$ cat src/rtl/ram_arbiter.sv
// -----------------------------------------------------------------------------
// ram_arbiter
// Round-robin arbiter and command sequencer for one single-port RAM shared by
// two clients. One command is in flight at a time: the winning command is
// latched in IDLE, driven onto the RAM pins for one ISSUE cycle, then (for
// reads) waited on for RD_LAT cycles before the data is captured. Completion
// is signalled with a one-cycle done pulse to the issuing client.
//
// Ports
//   clk, rst                       clock, synchronous active-high reset
//   req0/we0/addr0/wdata0          client 0 command (held until gnt0)
//   gnt0, done0, rdata0            client 0 accept pulse, completion pulse, read data
//   req1/we1/addr1/wdata1          client 1 command (held until gnt1)
//   gnt1, done1, rdata1            client 1 accept pulse, completion pulse, read data
//   ram_addr, ram_in, ram_out      RAM address, write data, read data
//   ram_r, ram_w, ram_en           RAM read strobe, write strobe, enable
// -----------------------------------------------------------------------------
module ram_arbiter #(
   parameter int AW     = 8,
   parameter int DW     = 8,
   parameter int RD_LAT = 1
) (
   input  logic          clk,
   input  logic          rst,
   input  logic          req0,
   input  logic          we0,
   input  logic [AW-1:0] addr0,
   input  logic [DW-1:0] wdata0,
   output logic          gnt0,
   output logic          done0,
   output logic [DW-1:0] rdata0,
   input  logic          req1,
   input  logic          we1,
   input  logic [AW-1:0] addr1,
   input  logic [DW-1:0] wdata1,
   output logic          gnt1,
   output logic          done1,
   output logic [DW-1:0] rdata1,
   output logic [AW-1:0] ram_addr,
   output logic [DW-1:0] ram_in,
   input  logic [DW-1:0] ram_out,
   output logic          ram_r,
   output logic          ram_w,
   output logic          ram_en
);

   // Counter only ever holds RD_LAT-1, so clog2(RD_LAT) bits suffice.
   localparam int CW = (RD_LAT > 1) ? $clog2(RD_LAT) : 1;

   typedef enum logic [1:0] {
      S_IDLE  = 2'd0,
      S_ISSUE = 2'd1,
      S_WAIT  = 2'd2,
      S_RESP  = 2'd3
   } state_t;

   state_t          state_q, state_d;
   logic [CW-1:0]   cnt_q, cnt_d;
   logic            last_q, last_d;     // client served most recently
   logic            id_q, id_d;         // client owning the command in flight
   logic            we_q, we_d;
   logic [AW-1:0]   addr_q, addr_d;
   logic [DW-1:0]   wdata_q, wdata_d;
   logic [DW-1:0]   rdata0_q, rdata0_d;
   logic [DW-1:0]   rdata1_q, rdata1_d;
   logic            done0_q, done0_d;
   logic            done1_q, done1_d;
   logic            ram_en_q, ram_en_d;
   logic            ram_r_q, ram_r_d;
   logic            ram_w_q, ram_w_d;
   logic            grant_s;
   logic            pick_s;             // winning client when grant_s is set

   // Next-state, arbitration and command-latch logic.
   always_comb begin
      state_d  = state_q;
      cnt_d    = cnt_q;
      last_d   = last_q;
      id_d     = id_q;
      we_d     = we_q;
      addr_d   = addr_q;
      wdata_d  = wdata_q;
      rdata0_d = rdata0_q;
      rdata1_d = rdata1_q;
      done0_d  = 1'b0;
      done1_d  = 1'b0;
      ram_en_d = 1'b0;
      ram_r_d  = 1'b0;
      ram_w_d  = 1'b0;
      grant_s  = 1'b0;
      pick_s   = 1'b0;
      case (state_q)
         S_IDLE: begin
            // On a tie the client that was not served last wins.
            if (req0 && req1) begin
               grant_s = 1'b1;
               pick_s  = ~last_q;
            end else if (req0) begin
               grant_s = 1'b1;
               pick_s  = 1'b0;
            end else if (req1) begin
               grant_s = 1'b1;
               pick_s  = 1'b1;
            end else begin
               grant_s = 1'b0;
               pick_s  = 1'b0;
            end
            if (grant_s) begin
               id_d     = pick_s;
               last_d   = pick_s;
               we_d     = pick_s ? we1 : we0;
               addr_d   = pick_s ? addr1 : addr0;
               wdata_d  = pick_s ? wdata1 : wdata0;
               state_d  = S_ISSUE;
               // RAM strobes are registered so they are high exactly in ISSUE.
               ram_en_d = 1'b1;
               ram_w_d  = we_d;
               ram_r_d  = ~we_d;
            end else begin
               state_d = S_IDLE;
            end
         end
         S_ISSUE: begin
            if (we_q) begin
               state_d = S_RESP;
               done0_d = ~id_q;
               done1_d = id_q;
            end else begin
               cnt_d   = CW'(RD_LAT - 1);
               state_d = S_WAIT;
            end
         end
         S_WAIT: begin
            if (cnt_q != '0) begin
               cnt_d = cnt_q - 1'b1;
            end else begin
               // Only the owning client's read data register is updated.
               if (id_q) begin
                  rdata1_d = ram_out;
               end else begin
                  rdata0_d = ram_out;
               end
               state_d = S_RESP;
               done0_d = ~id_q;
               done1_d = id_q;
            end
         end
         S_RESP: begin
            state_d = S_IDLE;
         end
         default: begin
            state_d = S_IDLE;
         end
      endcase
   end

   // State and output registers; reset drops any command in flight.
   always_ff @(posedge clk) begin
      if (rst) begin
         state_q  <= S_IDLE;
         cnt_q    <= '0;
         last_q   <= 1'b1;
         id_q     <= 1'b0;
         we_q     <= 1'b0;
         addr_q   <= '0;
         wdata_q  <= '0;
         rdata0_q <= '0;
         rdata1_q <= '0;
         done0_q  <= 1'b0;
         done1_q  <= 1'b0;
         ram_en_q <= 1'b0;
         ram_r_q  <= 1'b0;
         ram_w_q  <= 1'b0;
      end else begin
         state_q  <= state_d;
         cnt_q    <= cnt_d;
         last_q   <= last_d;
         id_q     <= id_d;
         we_q     <= we_d;
         addr_q   <= addr_d;
         wdata_q  <= wdata_d;
         rdata0_q <= rdata0_d;
         rdata1_q <= rdata1_d;
         done0_q  <= done0_d;
         done1_q  <= done1_d;
         ram_en_q <= ram_en_d;
         ram_r_q  <= ram_r_d;
         ram_w_q  <= ram_w_d;
      end
   end

   // The grant pulse acknowledges the request in the same cycle, so it is
   // decoded from the inputs; it is masked while reset is asserted.
   assign gnt0     = grant_s & ~pick_s & ~rst;
   assign gnt1     = grant_s & pick_s & ~rst;
   assign done0    = done0_q;
   assign done1    = done1_q;
   assign rdata0   = rdata0_q;
   assign rdata1   = rdata1_q;
   assign ram_addr = addr_q;
   assign ram_in   = wdata_q;
   assign ram_en   = ram_en_q;
   assign ram_r    = ram_r_q;
   assign ram_w    = ram_w_q;

endmodule
$ cat config.mk
export PLATFORM = ihp-sg13g2
export DESIGN_NAME = ram_arbiter
export DESIGN_NICKNAME = d
export VERILOG_FILES = /design/src/rtl/ram_arbiter.sv
export SDC_FILE = /design/constraint.sdc
export NUM_CORES = 1
export LEC_CHECK = 0
export ABC_AREA = 1
export BUFFER_PORTS_ARGS = -buffer_cell sg13g2_buf_2
export CELL_PAD_IN_SITES_DETAIL_PLACEMENT = 1
export CELL_PAD_IN_SITES_GLOBAL_PLACEMENT = 1
export CORE_UTILIZATION = 38
export DETAILED_ROUTE_END_ITERATION = 10
export PLACE_DENSITY = 0.85
export SYNTH_ARGS = -nofsm -noshare
export SYNTH_HDL_FRONTEND = slang
export SYNTH_SLANG_ARGS = --single-unit
$ cat constraint.sdc
create_clock -name clk -period 0.9 [get_ports clk]
set_input_delay 0.225 -clock clk [delete_from_list [all_inputs] [get_ports clk]]
set_output_delay 0.225 -clock clk [all_outputs]
set_load 0.01 [all_outputs]
==> metrics.txt, run 1 <==
outcome finished, violations left; violated checks negative setup slack; actual slew at the worst max-slew pin ~0.19 ns; drt first pass iters 4; slowest cell delay on critical path between 0.15 and 0.2 ns; upper clock frequency limit approximately 930 MHz; effective utilization at floorplan 39.4%; area of all placed cells without fillers around 0.0057 sq mm; Sinks on Clock Net 42; Switching Share a little over a quarter; top cells by area in the synthesized netlist sg13g2_dfrbpq_1 (52%), sg13g2_nand2_1 (12%), sg13g2_nor2_1 (10%); floorplan die area approximately 0.019 sq mm; setup repair after global routing missed its margin true; Final Instance Count excl. Fillers 445; Remaining DRCs 0; Vert. Die Dim around 140 microns; number of nets in the layout approximately 500; antenna diode instance count 0; Worst Setup Slack, final -0.180 ns; number of buffers added to fix hold violations after cts 0; hold-critical path endpoint id_q; vias in the first global route about 2200; average size of a mapped cell approximately 15 sq um; cell area after synthesis around 0.0039 sq mm; Die X between 100 and 150 microns; global-route congestion overflow total 0; number of DRC violations after detailed-routing iteration 0 roughly 110; CP dominant cell by count sg13g2_nor2_2; number of max-slew violations in the final report 0; worst reg-to-reg path cell count 10; WHS Path Cells 2; core area ~0.01 sq mm; IO Count 85; overall via count from detail_route around 2000; prevailing post-synth register cell sg13g2_dfrbpq_1; overall routed net length just under 10 mm; port bufs 84; placement row count 26; later-pin clock latency in the skew report ~0.23 ns; total routed wire length on the Metal2 layer between 6 and 7 mm; Design Power 6.57 mW; register cell area after layout 0.00206 sq mm; Synth warnings 1; clock slew at the register clock pins of the worst setup and hold paths roughly 0.05 ns; Critical Path Slowest Stage Cell sg13g2_dfrbpq_2; GPL Wtd Cong 0.508; combinational cell fraction of total power between 30% and 40%; clock root cell sg13g2_buf_4; tap cells 0; worst-case headroom to the max-slew limit ~92%; hold slack ~0.18 ns; critical-path cell list nor2_2 > o21ai_1 > nor2_2 > inv_2 > nor2_2 > buf_2; setup violation total in the final timing report 20; number of instances in the placed design roughly 420; PD cells between 1000 and 1500 mW/mm^2; share of the cycle needed by the critical path after routing 120%; Final Util between 50% and 60%; Syn-to-layout area delta 45.1%; end of the worst register-to-register path ram_in[6]; total area of multi-input combinational cells between 0.0015 and 0.002 sq mm; launch instance of the worst min-delay path rst; total buffers and inverters traversed by the critical path 2; post-detailed-placement cell area about 0.0051 sq mm; post-synthesis sequential area ratio a little over half; sort of element at the end of the critical path primary output; worst clock skew on the final layout approximately 0.0059 ns; share of the synthesized area in the top cell type a little over half; worst hold-check path type input pin to flip-flop; clock tree from TritonCTS built; max-fanout violation count 0; antenna violations before repair 0; design internal power 4.79 mW; average wire per cell in the routed design between 20 and 25 microns; Register-to-Register Setup Slack -0.07 ns; kind of cell with the highest combined delay on the critical path simple AND/OR/NAND/NOR gates; synthesis-stage register bit count between 40 and 50; dpl hpwl 7.97 mm; aggregate global-route resource usage 7.15%; Syn Inst Count 270; crit-path max FO 3; final critical-path required period 1.08 ns; number of fill cells in the layout 731; worst slack, placed -0.102 ns; Crit path required time 0.67 ns; number of maximum-capacitance constraint violations 0; buffer levels on the longest clock path 2; pin count of the biggest net entering global routing 9; proportion of layout cells with a drive suffix above 1 a little under two fifths; count of cell types in the netlist 18; data arrival time of the critical path between 0.8 and 0.9 ns; cell type with the largest total area after synthesis sg13g2_dfrbpq_1; launching element type of the critical path flip-flop; final sum of negative setup slack -1.14 ns; Flop pwr share around 50%; sum of Metal4 wire segment lengths after detailed routing about 40 microns; Switching Power between 1.5 and 2 mW; class of the most critical setup path flip-flop to primary output; Metal3 Wirelength 3.62 mm; first-pass GRT wire length roughly 15 mm; post-DR vias/cell 4.59; number of levels the H-tree was split into 3; Hold Violations, Final 0; critical register-to-register path startpoint state_q[1]; Inserted Clock Buffers 9; Leak 251 nW; largest vdd supply drop roughly 9.1 mV; antenna violation net count after detailed routing 0; Clk pwr share around 13%
-- flip-flops by register name, indices dropped and copies added (netlist names) --
| signal | count |
|---|---|
| ram_addr | 8 |
| ram_in | 8 |
| rdata0 | 8 |
| rdata1 | 8 |
| state_q | 2 |
| done0 | 1 |
| done1 | 1 |
| id_q | 1 |
| last_q | 1 |
| ram_en | 1 |
| ram_r | 1 |
| ram_w | 1 |
| we_q | 1 |
-- cells in the mapped netlist (3+ instances only) --
| cell | instances |
|---|---|
| sg13g2_nand2_1 | 65 |
| sg13g2_nor2_1 | 54 |
| sg13g2_dfrbpq_1 | 42 |
| sg13g2_inv_1 | 23 |
| sg13g2_nand3_1 | 19 |
| sg13g2_nor2b_1 | 16 |
| sg13g2_nand2_2 | 12 |
| sg13g2_nor3_1 | 9 |
| sg13g2_o21ai_1 | 9 |
| sg13g2_buf_8 | 5 |
| sg13g2_nor2_2 | 5 |
| sg13g2_buf_2 | 3 |
| sg13g2_inv_2 | 3 |
-- worst register-to-register path, delay by kind of cell (launching register included) --
family	cells	stage delay (ns)
and+or+nand+nor	5	0.29
DFF	1	0.19
buffers and inverters	5	0.37
-- logic make-up (layout without fill, tap and decap cells) --
family / after synthesis / in the layout / synth area share [%]
DFF: 42 / 42 / 52.4
buffers and inverters: 36 / 170 / 7.99
AOI/OAI and AO/OA: 10 / 10 / 2.31
and+or+nand+nor: 181 / 181 / 37.1
other: 1 / 42 / 0.185
-- routing by layer --
| layer | GRT usage, % | part of all wire, % | vias up |
|---|---|---|---|
| Metal5 | 0 | 0 | - |
| Metal1 | - | - | 1164 |
| Metal2 | 20.6 | 63 | 872 |
| Metal3 | 9.37 | 36 | 8 |
| Metal4 | 0 | 0.41 | 0 |
-- area by class of cell --
type | instances | area share [%]
multi-input cells | 191 | 29.2
repair buffers | 129 | 23.6
clock buffers | 9 | 2.29
tie cells | 42 | 5.35
clock inverters | 6 | 0.573
flip-flops and latches | 42 | 36.2
inverters | 26 | 2.80
-- power by group through the flow --
stage                     registers (mW)  clock network (mW)  logic, mW
final                               3.34               0.822       2.41
after global routing                3.38               0.930       2.66
after CTS                           3.34               0.854       2.02
after detailed placement            3.38                   0       1.88
after global placement              3.36                   0       1.81
after floorplan                     3.43                   0      0.979
-- cell usage in the layout (no fill, tap or decap) --
master	instances
sg13g2_buf_2	92
sg13g2_nand2_1	56
sg13g2_nor2_1	45
sg13g2_tiehi	42
sg13g2_dfrbpq_1	40
sg13g2_inv_1	28
sg13g2_buf_1	25
sg13g2_nand2_2	21
sg13g2_nand3_1	19
sg13g2_nor2_2	14
sg13g2_nor2b_1	10
sg13g2_buf_8	10
sg13g2_o21ai_1	9
sg13g2_buf_4	9
sg13g2_nor2b_2	6
sg13g2_nor3_1	5
sg13g2_nor3_2	4
sg13g2_inv_2	3
sg13g2_buf_16	2
sg13g2_dfrbpq_2	2
sg13g2_inv_8	1
sg13g2_nand2b_1	1
sg13g2_a21oi_1	1
-- worst max path at each step --
stage	startpoint	to	slack (ns)	cells after the start
5_1_grt	state_q[1]	gnt0	-0.28	6
3_3_place_gp	req0	ram_addr[3]	-0.06	8
3_5_place_dp	req1	ram_in[0]	-0.10	7
6_report	state_q[1]	gnt0	-0.18	6
4_1_cts	state_q[1]	gnt0	-0.20	6
2_1_floorplan	state_q[0]	gnt0	0.02	6
-- what timing repair did --
| item | 4_1_cts | 5_1_grt |
|---|---|---|
| setup endpoints to repair | 14 | 40 |
| setup buffers | 8 | 6 |
| resized for setup | 14 | 35 |
| pin swaps | 15 | 9 |
Power figures use the tool's default switching activity.
==> run 2: changes to the inputs <==
Settings changed: SETUP_SLACK_MARGIN set to 0.05.
==> run 2 against run 1 <==
Effect of this change: highest routed layer is now Metal5; flip-flop and latch count did not move; global-route usage rose by 0.29 points; the run still ends with negative setup slack unresolved; largest power group unchanged; largest cell class unchanged; clock skew rose by 0.0016 ns.
==> metrics.txt, run 2 (synthesis gave the netlist of run 1 again) <==
slowest cell delay on critical path 0.20 ns (about the same); number of max-slew violations in the final report 0 (unchanged); hold slack 0.177 ns (-0.00337 ns); Die X 137 microns (unchanged); Remaining DRCs 0 (unchanged); class of the most critical setup path flip-flop to primary output; setup violation total in the final timing report 36 (+80%); dpl hpwl 7.92 mm (-0.68%); floorplan die area 0.0187 sq mm (unchanged); Hold Violations, Final 0 (unchanged); Sinks on Clock Net 42 (unchanged); WHS Path Cells 2 (unchanged); Critical Path Slowest Stage Cell sg13g2_dfrbpq_2; Inserted Clock Buffers 9 (unchanged); Syn-to-layout area delta 48.8%; clock tree from TritonCTS built; sort of element at the end of the critical path primary output; CP dominant cell by count sg13g2_nor2_2; number of DRC violations after detailed-routing iteration 0 106 (-1.9%); Design Power 6.76 mW (+2.9%); core area 0.00995 sq mm (unchanged); crit-path max FO 3 (unchanged); pin count of the biggest net entering global routing 9 (unchanged); antenna violation net count after detailed routing 0 (unchanged); violated checks negative setup slack; post-DR vias/cell 4.82 (+4.9%); share of the cycle needed by the critical path after routing 128% (+8.5 points); Leak 240 nW (-4.2%); launching element type of the critical path flip-flop; outcome finished, violations left; proportion of layout cells with a drive suffix above 1 42.0% (+5.1 points); worst reg-to-reg path cell count 8 (-2); antenna violations before repair 0 (unchanged); Register-to-Register Setup Slack -0.12 ns (-0.05 ns); setup repair after global routing missed its margin true; effective utilization at floorplan 39.4% (unchanged); final critical-path required period 1.16 ns (+0.0762 ns); antenna diode instance count 0 (unchanged); later-pin clock latency in the skew report 0.23 ns (about the same); end of the worst register-to-register path ram_in[7]; most frequent standard cell in the layout excluding fill and tap cells sg13g2_buf_2; largest vdd supply drop 13.0 mV (+43%); overall routed net length 10.8 mm (+9.2%); aggregate global-route resource usage 7.45% (+0.29 points); IO Count 85 (unchanged); Worst Setup Slack, final -0.256 ns (-0.0762 ns); Crit path required time 0.67 ns (about the same); worst-case headroom to the max-slew limit 88.6% (-3.8 points); sum of Metal4 wire segment lengths after detailed routing 381 microns (+830%); most frequent cells in the layout sg13g2_buf_2 (96), sg13g2_nand2_1 (51), sg13g2_tiehi (42); number of maximum-capacitance constraint violations 0 (unchanged); worst clock skew on the final layout 0.00749 ns (+0.00164 ns); critical-path cell list nor2_2 > o21ai_1 > nor2_2 > inv_2 > nor2_2 > buf_2; clock slew at the register clock pins of the worst setup and hold paths 0.05 ns (about the same); actual slew at the worst max-slew pin 0.286 ns (+0.0951 ns); port bufs 84 (unchanged); first-pass GRT wire length 15.1 mm (+3.3%); launch instance of the worst min-delay path rst; number of levels the H-tree was split into 3 (unchanged); placement row count 26 (unchanged); tap cells 0 (unchanged); worst hold-check path type input pin to flip-flop; total routed wire length on the Metal2 layer 6.53 mm (+4.3%); vias in the first global route 2266 (+1.6%); GPL Wtd Cong 0.504 (-0.73%); number of nets in the layout 492 (+1.0%); Vert. Die Dim 137 microns (unchanged); upper clock frequency limit 865 MHz (-6.6%); hold-critical path endpoint id_q; buffer levels on the longest clock path 2 (unchanged); drt first pass iters 7 (+3); Final Util 58.7% (+1.5 points); data arrival time of the critical path 0.93 ns (+0.08 ns); critical register-to-register path startpoint state_q[0]; max-fanout violation count 0 (unchanged); PD cells 1160 mW/mm^2 (+0.31%); overall via count from detail_route 2169 (+6.1%); clock root cell sg13g2_buf_4; global-route congestion overflow total 0 (unchanged); average wire per cell in the routed design 24.1 microns (+8.0%); Metal3 Wirelength 3.92 mm (+8.2%)
==> run 2: routing by layer <==
metal | vias to the layer above | global-route usage (%) | part of all wire, %
Metal3 | 46 | 10.5 | 36
Metal2 | 947 | 20.5 | 60
Metal1 | 1173 | - | -
Metal5 | - | 0 | 0.046
Metal4 | 3 | 0 | 3.5
==> run 2: critical path: cells and delay by family (launching register included) <==
family | cells | cell delay (ns)
compound gates | 1 | 0.11
simple gates | 3 | 0.24
buf+inv | 2 | 0.14
flops | 1 | 0.20
==> run 2: where the power goes <==
| group | internal [mW] | switching (mW) |
|---|---|---|
| Clock | 0.388 | 0.463 |
| Sequential | 3.19 | 0.175 |
| Combinational | 1.26 | 1.29 |
==> run 2: repair_timing <==
action | in CTS | in global routing
pin swaps | 17 | 19
resized for setup | 28 | 45
hold buffers | 0 | 0
endpoints found under the setup margin | 32 | 43
setup buffers | 13 | 8
==> run 2: how the worst max path moves through the flow <==
stage | to | cells past startpoint | start
final | gnt0 | 6 | state_q[0]
after global routing | gnt0 | 6 | state_q[0]
after CTS | gnt0 | 6 | state_q[1]
after detailed placement | ram_addr[0] | 7 | req0
after global placement | ram_addr[2] | 7 | req0
after floorplan | gnt1 | 5 | req0
==> run 2: metrics by stage <==
step / setup TNS, ns / cell area, sq um / instances / setup slack, ns
CTS: -1.52 / 5620 / 451 / -0.213
detailed placement: -1.32 / 5200 / 424 / -0.0912
global route: -4.67 / 5840 / 450 / -0.358
finish: -2.16 / 5840 / 450 / -0.256
global placement: -0.688 / 5200 / 424 / -0.0498
floorplan: 0 / 4230 / 311 / 0.0325
==> run 2: cell type report <==
| type | instances | area, sq um |
|---|---|---|
| inverters | 26 | 163 |
| flip-flops and latches | 42 | 2060 |
| repair buffers | 134 | 1400 |
| fillers | 733 | 4110 |
| tie cells | 42 | 305 |
| clock buffers | 9 | 131 |
| multi-input cells | 191 | 1750 |
| clock inverters | 6 | 32.7 |
